$ cat src/rtl/sumador_pkg.sv
// rtl/sumador_pkg.sv - shared key codes, FSM states and display field encodings
package sumador_pkg;

  localparam logic [3:0] KEY_ADD = 4'hA;
  localparam logic [3:0] KEY_EQ  = 4'hB;
  localparam logic [3:0] KEY_CLR = 4'hC;

  typedef enum logic [2:0] {
    ENTER_A,
    ENTER_B,
    ADD_REQ,
    ADD_WAIT,
    SHOW
  } state_t;

  localparam logic [1:0] FIELD_A   = 2'd0;
  localparam logic [1:0] FIELD_B   = 2'd1;
  localparam logic [1:0] FIELD_SUM = 2'd2;

  function automatic logic is_digit(input logic [3:0] code);
    return code <= 4'd9;
  endfunction

endpackage

$ cat src/rtl/acumulador_decimal.sv
// rtl/acumulador_decimal.sv - one decimal operand register with digit counter
// Priority clear > load > shift; value_next lets the top register the display in step.
module acumulador_decimal #(
  parameter int N_DIGITS = 3,
  parameter int OP_W     = 10
) (
  input  logic            clk,
  input  logic            rst,
  input  logic            clear,
  input  logic            load,
  input  logic            shift,
  input  logic [3:0]      digit,
  output logic [OP_W-1:0] value,
  output logic [OP_W-1:0] value_next
);

  localparam int CW = $clog2(N_DIGITS + 1);

  logic [CW-1:0]   count_q;
  logic [CW-1:0]   count_d;
  logic [OP_W+3:0] times10;

  always_comb begin
    times10    = ({4'b0, value} << 3) + ({4'b0, value} << 1);
    value_next = value;
    count_d    = count_q;
    if (clear) begin
      value_next = '0;
      count_d    = '0;
    end else if (load) begin
      value_next = OP_W'(digit);
      count_d    = CW'(1);
    end else if (shift && (count_q < CW'(N_DIGITS))) begin
      // Parameter constraint guarantees the truncation never drops a set bit.
      value_next = OP_W'(times10) + OP_W'(digit);
      count_d    = count_q + CW'(1);
    end
  end

  always_ff @(posedge clk or posedge rst) begin
    if (rst) begin
      value   <= '0;
      count_q <= '0;
    end else begin
      value   <= value_next;
      count_q <= count_d;
    end
  end

endmodule

$ cat src/rtl/control_sumador.sv
// rtl/control_sumador.sv - keypad-to-adder sequencer: operand entry, add handshake, result hold
module control_sumador
  import sumador_pkg::*;
#(
  parameter int N_DIGITS = 3,
  parameter int OP_W     = 10,
  parameter int TIMEOUT  = 255
) (
  input  logic            clk,
  input  logic            rst,
  input  logic            key_valid,
  input  logic [3:0]      key_code,
  output logic [OP_W-1:0] add_a,
  output logic [OP_W-1:0] add_b,
  output logic            add_start,
  input  logic            add_done,
  input  logic [OP_W:0]   add_sum,
  output logic [OP_W:0]   disp_value,
  output logic [1:0]      disp_field,
  output logic            result_valid,
  output logic            busy,
  output logic            err
);

  localparam int TW = $clog2(TIMEOUT + 1);

  state_t          state_q, state_d;
  logic [OP_W:0]   sum_q, sum_d;
  logic [TW-1:0]   timer_q, timer_d;
  logic            valid_d, err_d;
  logic [OP_W:0]   disp_d;
  logic [1:0]      field_d;
  logic            a_clr, a_load, a_shift, b_clr, b_shift;
  logic [OP_W-1:0] a_next, b_next;
  logic            key_digit, key_add, key_eq, key_clr;

  assign key_digit = key_valid && is_digit(key_code);
  assign key_add   = key_valid && (key_code == KEY_ADD);
  assign key_eq    = key_valid && (key_code == KEY_EQ);
  assign key_clr   = key_valid && (key_code == KEY_CLR);

  acumulador_decimal #(.N_DIGITS(N_DIGITS), .OP_W(OP_W)) u_acc_a (
    .clk        (clk),
    .rst        (rst),
    .clear      (a_clr),
    .load       (a_load),
    .shift      (a_shift),
    .digit      (key_code),
    .value      (add_a),
    .value_next (a_next)
  );

  acumulador_decimal #(.N_DIGITS(N_DIGITS), .OP_W(OP_W)) u_acc_b (
    .clk        (clk),
    .rst        (rst),
    .clear      (b_clr),
    .load       (1'b0),
    .shift      (b_shift),
    .digit      (key_code),
    .value      (add_b),
    .value_next (b_next)
  );

  always_comb begin
    state_d = state_q;
    sum_d   = sum_q;
    timer_d = timer_q;
    valid_d = result_valid;
    err_d   = err;
    a_clr   = 1'b0;
    a_load  = 1'b0;
    a_shift = 1'b0;
    b_clr   = 1'b0;
    b_shift = 1'b0;

    // CLEAR is common to every key-accepting state; ADD_REQ/ADD_WAIT ignore all keys.
    if (key_clr && (state_q == ENTER_A || state_q == ENTER_B || state_q == SHOW)) begin
      a_clr   = 1'b1;
      b_clr   = 1'b1;
      sum_d   = '0;
      valid_d = 1'b0;
      err_d   = 1'b0;
      state_d = ENTER_A;
    end else begin
      case (state_q)
        ENTER_A: begin
          if (key_digit) begin
            a_shift = 1'b1;
          end else if (key_add) begin
            b_clr   = 1'b1;
            state_d = ENTER_B;
          end
        end
        ENTER_B: begin
          if (key_digit) begin
            b_shift = 1'b1;
          end else if (key_eq) begin
            state_d = ADD_REQ;
          end
        end
        ADD_REQ: begin
          timer_d = '0;
          state_d = ADD_WAIT;
        end
        ADD_WAIT: begin
          if (add_done) begin
            sum_d   = add_sum;
            valid_d = 1'b1;
            state_d = SHOW;
          end else if (timer_q == TW'(TIMEOUT - 1)) begin
            sum_d   = '0;
            err_d   = 1'b1;
            state_d = SHOW;
          end else begin
            timer_d = timer_q + TW'(1);
          end
        end
        SHOW: begin
          if (key_digit) begin
            a_load  = 1'b1;
            b_clr   = 1'b1;
            valid_d = 1'b0;
            err_d   = 1'b0;
            state_d = ENTER_A;
          end
        end
        default: state_d = ENTER_A;
      endcase
    end

    disp_d  = '0;
    field_d = FIELD_A;
    case (state_d)
      ENTER_A: begin
        disp_d  = {1'b0, a_next};
        field_d = FIELD_A;
      end
      ENTER_B, ADD_REQ, ADD_WAIT: begin
        disp_d  = {1'b0, b_next};
        field_d = FIELD_B;
      end
      default: begin
        disp_d  = sum_d;
        field_d = FIELD_SUM;
      end
    endcase
  end

  always_ff @(posedge clk or posedge rst) begin
    if (rst) begin
      state_q      <= ENTER_A;
      sum_q        <= '0;
      timer_q      <= '0;
      result_valid <= 1'b0;
      err          <= 1'b0;
      add_start    <= 1'b0;
      busy         <= 1'b0;
      disp_value   <= '0;
      disp_field   <= FIELD_A;
    end else begin
      state_q      <= state_d;
      sum_q        <= sum_d;
      timer_q      <= timer_d;
      result_valid <= valid_d;
      err          <= err_d;
      add_start    <= (state_d == ADD_REQ);
      busy         <= (state_d == ADD_REQ) || (state_d == ADD_WAIT);
      disp_value   <= disp_d;
      disp_field   <= field_d;
    end
  end

endmodule

$ cat config.mk
export PLATFORM = asap7
export DESIGN_NAME = control_sumador
export DESIGN_NICKNAME = d
export VERILOG_FILES = /design/src/rtl/sumador_pkg.sv /design/src/rtl/acumulador_decimal.sv /design/src/rtl/control_sumador.sv
export SDC_FILE = /design/constraint.sdc
export NUM_CORES = 1
export LEC_CHECK = 0
export BUFFER_PORTS_ARGS = -buffer_cell BUFx2_ASAP7_75t_R
export CAP_MARGIN = 0
export CORE_MARGIN = 1
export CORE_UTILIZATION = 40
export CORNER = WC
export CTS_BUF_LIST = BUFx8_ASAP7_75t_R
export DETAILED_ROUTE_END_ITERATION = 8
export PLACE_DENSITY_LB_ADDON = 0.15
export SLEW_MARGIN = 20
export SYNTH_ARGS = -nofsm -noshare
export SYNTH_HDL_FRONTEND = slang
export SYNTH_SLANG_ARGS = --single-unit
$ cat constraint.sdc
# times in ps, capacitances in fF
create_clock -name clk -period 910 [get_ports clk]
set_input_delay 91 -clock clk [delete_from_list [all_inputs] [get_ports clk]]
set_output_delay 91 -clock clk [all_outputs]
set_load 0.5 [all_outputs]
==> impl_metrics.tcl, run 1 <==
set metrics [dict create \
    status "completed" \
    cts.sinks 61 \
    yosys.cell_types.count 38 \
    routabilityCongestion 0.548 \
    p_leak_nw 660 \
    final-hold-violation-count 0 \
    portBuffers 55 \
    fin_skew_ps 4.32 \
    nets 583 \
    wl_um 1350 \
    grt_max_degree 39 \
    rsz0062_at_grt "false" \
    synthCells 471 \
    grt_pass1_wl_um 2130 \
    ys_warn_count 1 \
    route.layer.m2.wl_um 541 \
    worst_pin_slew_ps 205 \
    post-cts-setup-buffers 0 \
    synth.largest_area_cell "DFFASRHQNx1" \
    clk_latency_ps 77 \
    crit_path_start_kind "register" \
    synth-seq-area-share 0.366 \
    cts_tree "built" \
    antennaDiodeCount 0 \
    die-area_um2 212 \
    netlist_area_um2 63.2 \
    setup_violations 0 \
    m3_length_um 671 \
    criticalPathCategory "register to register" \
    track_usage 0.0797 \
    synth.avg_cell_area_um2 0.134 \
    cts.repair.resized 0 \
    fmax_mhz 1230 \
    period_minus_slack_ps 812 \
    fp.coreArea_um2 156 \
    cp.arrival_ps 859 \
    max_cap_viol_count 0 \
    post-route-period-util 0.893 \
    ys_ff_latch 61 \
    hold_buffers 0 \
    cp.required_ps 957 \
    grt_overflow 0 \
    yosys-top-cells-area "DFFASRHQNx1 37%, XNOR2x2 6.3%, AND2x2 5.1%" \
    endpoint_kind "register" \
    cts_buffers 9 \
    rows 46 \
    grt_pass1_vias 4090 \
    slowest_stage "FAx1" \
    viasPerCell 6.93 \
    ant_nets 0 \
    die_h_um 14.6 \
    drv_slew 0 \
    peakVddDrop_mv 1.54 \
    start_util 0.406 \
    vias 4539 \
    dr.first_iter.drc_count 160 \
    die_w_um 14.6 \
    dp_cells 639 \
    path_cells "FAx1 -> INVx1 -> FAx1 -> FAx1 -> NOR2x1 -> AO22x1 -> AO32x1 -> AO32x1 -> AO21x1 -> XNOR2x2 -> AO21x1 -> AO221x1" \
    cts_max_level 3 \
    wire_per_inst_um 2.07 \
    relSlewSlack 0.359 \
    power_density_nw_per_um2 6990 \
    fin_tns_setup_ps 0 \
    clk_pin_slew_ps 24 \
    cpPeakStageDelay_ps 131 \
    wl_m4_um 99 \
    stdcell_count 655 \
    ios 56 \
    top_layer "M5" \
    path_common_cell "FAx1" \
    hp-class "input pin to async pin" \
    area_growth_pct 12.8 \
    drive_gt1_frac 0.364 \
    crit_fanout 6 \
    clock-root-buffer "BUFx8" \
    synth_top_area_frac 0.366 \
    dr.pass1.iters 3 \
    cts_buffer_depth 2 \
    hpwl_um 1030 \
    drcViolationCount 0 \
]
[state kept, by name, indices dropped and copies added, names as in the netlist, 2 cells and up]
register / count
u_acc_a.value: 10
state_q: 2
timer_q: 8
sum_q: 11
u_acc_a.count_q: 2
u_acc_b.count_q: 2
disp_field: 2
u_acc_b.value: 10
disp_value: 11
[report_power, final]
part | internal [W] | switching (W) | total [W] | leakage (nW)
combinational | 0.000177 | 0.000136 | 0.000313 | 483
sequential | 0.0000951 | 0.0000337 | 0.000129 | 137
clock | 0.0000293 | 0.0000276 | 0.0000570 | 39.6
[worst max-delay path: cells and delay by family (launching register included)]
kind            cells  cell delay, ps
simple gates        1              37
xor+xnor            1              43
buf+inv             1              33
compound gates      6             266
flops               1             131
fa+ha+maj           3             273
[stage by stage]
stage          setup slack [ps]  instance area, um2  hold WS (ps)  total power, W  utilization
6_report                   97.8                71.4          56.8        0.000499        0.459
5_1_grt                    62.3                71.4          58.2        0.000521        0.459
4_1_cts                    97.0                71.4          57.9        0.000501        0.459
3_5_place_dp               80.4                69.2          87.5        0.000444        0.445
3_3_place_gp               92.8                69.2          85.1        0.000443        0.445
2_1_floorplan               141                65.9          80.9        0.000414            -
[kinds of logic after synthesis]
| family | count (synthesis) | share of synthesized area |
|---|---|---|
| fa+ha+maj | 10 | 0.0277 |
| buf+inv | 107 | 0.103 |
| compound gates | 121 | 0.218 |
| other cells | 1 | 0.000692 |
| xor+xnor | 36 | 0.0913 |
| simple gates | 135 | 0.194 |
| flops | 61 | 0.366 |
[layer usage]
layer  vias up  GRT usage
M7           -          0
M6           0          0
M5           0     0.0265
M4          40     0.0204
M3         223      0.161
M2        2580      0.181
M1        1696          -
[placed cells by master, fill, tap and decap left out, types with 6 or more instances in the layout]
master        n
OA211x2      13
AND3x1       24
BUFx8         9
DFFASRHQNx1  61
INVx1        62
AND2x2       37
XNOR2x2      25
XOR2x2       11
NAND2x1      22
OR3x1        14
BUFx2        58
AOI21x1       9
OR2x2         6
NOR2x1       15
AO222x2       6
AO32x1       20
AO21x1       26
AO221x1       6
FAx1          6
OA21x2       18
OAI21x1       9
OR4x1         8
TIEHIx1      61
[cells in the mapped netlist, drive strengths merged]
master,n
INV,65
DFFASRHQN,61
BUF,42
AND2,37
AO21,30
XNOR2,25
AND3,24
NAND2,22
AO32,20
OA21,18
NOR2,17
OR3,14
OA211,13
XOR2,11
AOI21,9
OAI21,9
OR4,8
OR2,7
AO221,6
AO222,6
FA,6
AO22,4
MAJ,4
AND4,3
OAI22,3
AOI22,2
OR5,2
AO33,1
NOR3,1
TIEHI,1
[layout make-up]
cell class	count	area (um2)
clock inverter	7	0.612
tie	61	2.67
sequential	61	23.1
fill	859	84.2
inverter	65	2.90
multi-input combinational	302	33.6
clock buffer	9	1.57
timing repair buffer	58	4.23
tap	92	2.68
[path summary, 6_finish.rpt]
kind | slack, ps | cells past startpoint | endpoint | start
max in group asynchronous | 682 | 3 | u_acc_b.value[1]$_DFF_PP0_ | rst
hold / removal | 57 | 2 | sum_q[10]$_DFF_PP0_ | rst
setup reg to reg | 98 | 12 | disp_value[9]$_DFF_PP0_ | u_acc_b.value[2]$_DFF_PP0_
setup / recovery | 98 | 12 | disp_value[9]$_DFF_PP0_ | u_acc_b.value[2]$_DFF_PP0_
hold reg to reg | 86 | 1 | err$_DFFE_PP0P_ | err$_DFFE_PP0P_
min in group clk | 61 | 2 | add_start$_DFF_PP0_ | key_code[0]
Note: power is estimated with default switching activity, not from simulation.
==> run 2, diff against run 1 <==
Settings changed: SYNTH_HIERARCHICAL set to 1, SYNTH_MINIMUM_KEEP_SIZE set to 0.
==> impl_metrics.tcl, run 2 <==
set metrics [dict create \
    criticalPathCategory "register to register" \
    comb_power_share 0.587 \
    clk_pin_slew_ps 23 \
    final_util 0.455 \
    wire_per_inst_um 2.14 \
    area_growth_pct 11.1 \
    rsz0062_at_grt "false" \
    peakVddDrop_mv 1.30 \
    reg.largest.list "disp_value: 11 flops, sum_q: 11 flops" \
    slowest_stage "FAx1" \
    post-route-period-util 0.917 \
    dr.pass1.iters 4 \
    grt_max_degree 38 \
    die_h_um 15.5 \
    start_util 0.409 \
    cts.repair.resized 0 \
    portBuffers 55 \
    p_seq_frac 0.276 \
    yosysMostFrequentCell "INVx1" \
    cts_tree "built" \
    fin_skew_ps 4.31 \
    pwr-share-clk 0.138 \
    finalPower_w 0.000413 \
    yosys-top-cells-count "69 x INVx1, 61 x DFFASRHQNx1, 35 x AND3x1" \
    track_usage 0.0797 \
    cts.sinks 61 \
    fin_tns_setup_ps 0 \
    ys_warn_count 34 \
    ios 56 \
    antennaDiodeCount 0 \
    clock-root-buffer "BUFx8" \
    worst_pin_slew_ps 212 \
    cpPeakStageDelay_ps 193 \
    endpoint_kind "register" \
    power_density_nw_per_um2 5100 \
    dp_cells 723 \
    cts_buffers 9 \
    nets 661 \
    ant_nets 0 \
    mostFrequentLayoutCells "69 x INVx1, 61 x DFFASRHQNx1, 61 x TIEHIx1" \
    whs_ps 35.4 \
    yosys-top-cells-area "DFFASRHQNx1 32%, XNOR2x2 4.6%, AND3x1 4.2%" \
    drive_gt1_frac 0.345 \
    async_flop_share 1.00 \
    final_common_cell "INVx1" \
    post-cts-setup-buffers 0 \
    routabilityCongestion 0.562 \
    grt_pass1_vias 4725 \
    synth.largest_area_cell "DFFASRHQNx1" \
    yosys.cell_types.count 50 \
    synth_top_area_frac 0.318 \
    synth.avg_cell_area_um2 0.132 \
    switching_share 0.404 \
    yosys_most_used_dff "DFFASRHQNx1" \
    grt_overflow 0 \
    die_w_um 15.5 \
    hold_buffers 0 \
    p_sw_w 0.000167 \
    ys_ff_latch 61 \
    relSlewSlack 0.337 \
    netlist_area_um2 72.8 \
    timing.reg2reg.setup_slack_ps 75 \
    cellInternalPower_w 0.000245 \
    drv_slew 0 \
    hp-class "input pin to async pin" \
    clk_latency_ps 76 \
    cts_buffer_depth 2 \
    vias 5335 \
    synthCells 551 \
    fmax_mhz 1200 \
    max_cap_viol_count 0 \
    cp.required_ps 977 \
    final-hold-violation-count 0 \
    viasPerCell 7.20 \
    p_leak_nw 849 \
    crit_path_start_kind "register" \
    stdcell_count 741 \
    cp.arrival_ps 901 \
    dr.first_iter.drc_count 98 \
    die-area_um2 240 \
    synth-seq-area-share 0.318 \
    status "completed" \
    setup_violations 0 \
    cts_max_level 3 \
    path_common_cell "FAx1" \
    fp.coreArea_um2 178 \
    grt_pass1_wl_um 2470 \
    path_cells "FAx1 -> FAx1 -> INVx1 -> MAJx2 -> AND5x1 -> OR4x1 -> OA31x2 -> AO221x1 -> AND3x1 -> AO221x2" \
    period_minus_slack_ps 835 \
    wl_um 1590 \
    rows 49 \
    crit_fanout 8 \
    drcViolationCount 0 \
    hpwl_um 1200 \
]
-- run 2: worst max-delay path, delay by kind of cell, from the launching register on --
family | cells | cell delay (ps)
fa+ha+maj | 3 | 353
compound gates | 3 | 146
simple gates | 3 | 140
flops | 1 | 137
buf+inv | 1 | 46
-- run 2: through the flow --
| stage | worst slack, ps | instance area [um2] |
|---|---|---|
| floorplan | 152 | 75.4 |
| global placement | 107 | 78.3 |
| detailed placement | 81.9 | 78.3 |
| CTS | 81.5 | 80.5 |
| global route | 48.5 | 80.9 |
| finish | 75.4 | 80.9 |
-- run 2: worst paths after layout --
kind	start	to	cells after the start
max	u_acc_a/value[2]$_DFF_PP0_	disp_value[8]$_DFF_PP0_	10
min in group clk	add_sum[3]	sum_q[3]$_DFF_PP0_	3
max in group asynchronous	rst	sum_q[9]$_DFF_PP0_	4
min	rst	state_q[1]$_DFF_PP0_	2
min reg2reg	result_valid$_DFFE_PP0P_	result_valid$_DFFE_PP0P_	1
max reg2reg	u_acc_a/value[2]$_DFF_PP0_	disp_value[8]$_DFF_PP0_	10
-- run 2: power by group through the flow --
stage	Sequential [W]	Combinational, W	Clock (W)
finish	0.000114	0.000242	0.0000569
global route	0.000116	0.000254	0.0000600
CTS	0.000114	0.000242	0.0000576
detailed placement	0.000115	0.000241	0
global placement	0.000115	0.000238	0
floorplan	0.0000998	0.000229	0
-- run 2: cell type report --
class	count	area, um2
fill	932	97.0
multi-input combinational	362	41.5
tap	98	2.86
timing repair buffer	58	4.49
tie	63	2.76
clock buffer	10	1.75
inverter	83	3.98
clock inverter	6	0.467
sequential	61	23.1
-- run 2: cells by family (layout without fill, tap and decap cells) --
| kind of cell | after synthesis | in the layout | share of synthesized area |
|---|---|---|---|
| buf+inv | 124 | 157 | 0.110 |
| other cells | 4 | 63 | 0.00240 |
| compound gates | 150 | 150 | 0.260 |
| fa+ha+maj | 11 | 11 | 0.0238 |
| flops | 61 | 61 | 0.318 |
| xor+xnor | 33 | 33 | 0.0737 |
| simple gates | 168 | 168 | 0.213 |
-- run 2: per-layer routing --
metal	up-vias	track usage	wire (um)
M1	1991	-	-
M2	3047	0.183	629
M3	259	0.162	812
M4	38	0.0255	105
M5	0	0.0172	38
M6	0	0	0
M7	-	0	0
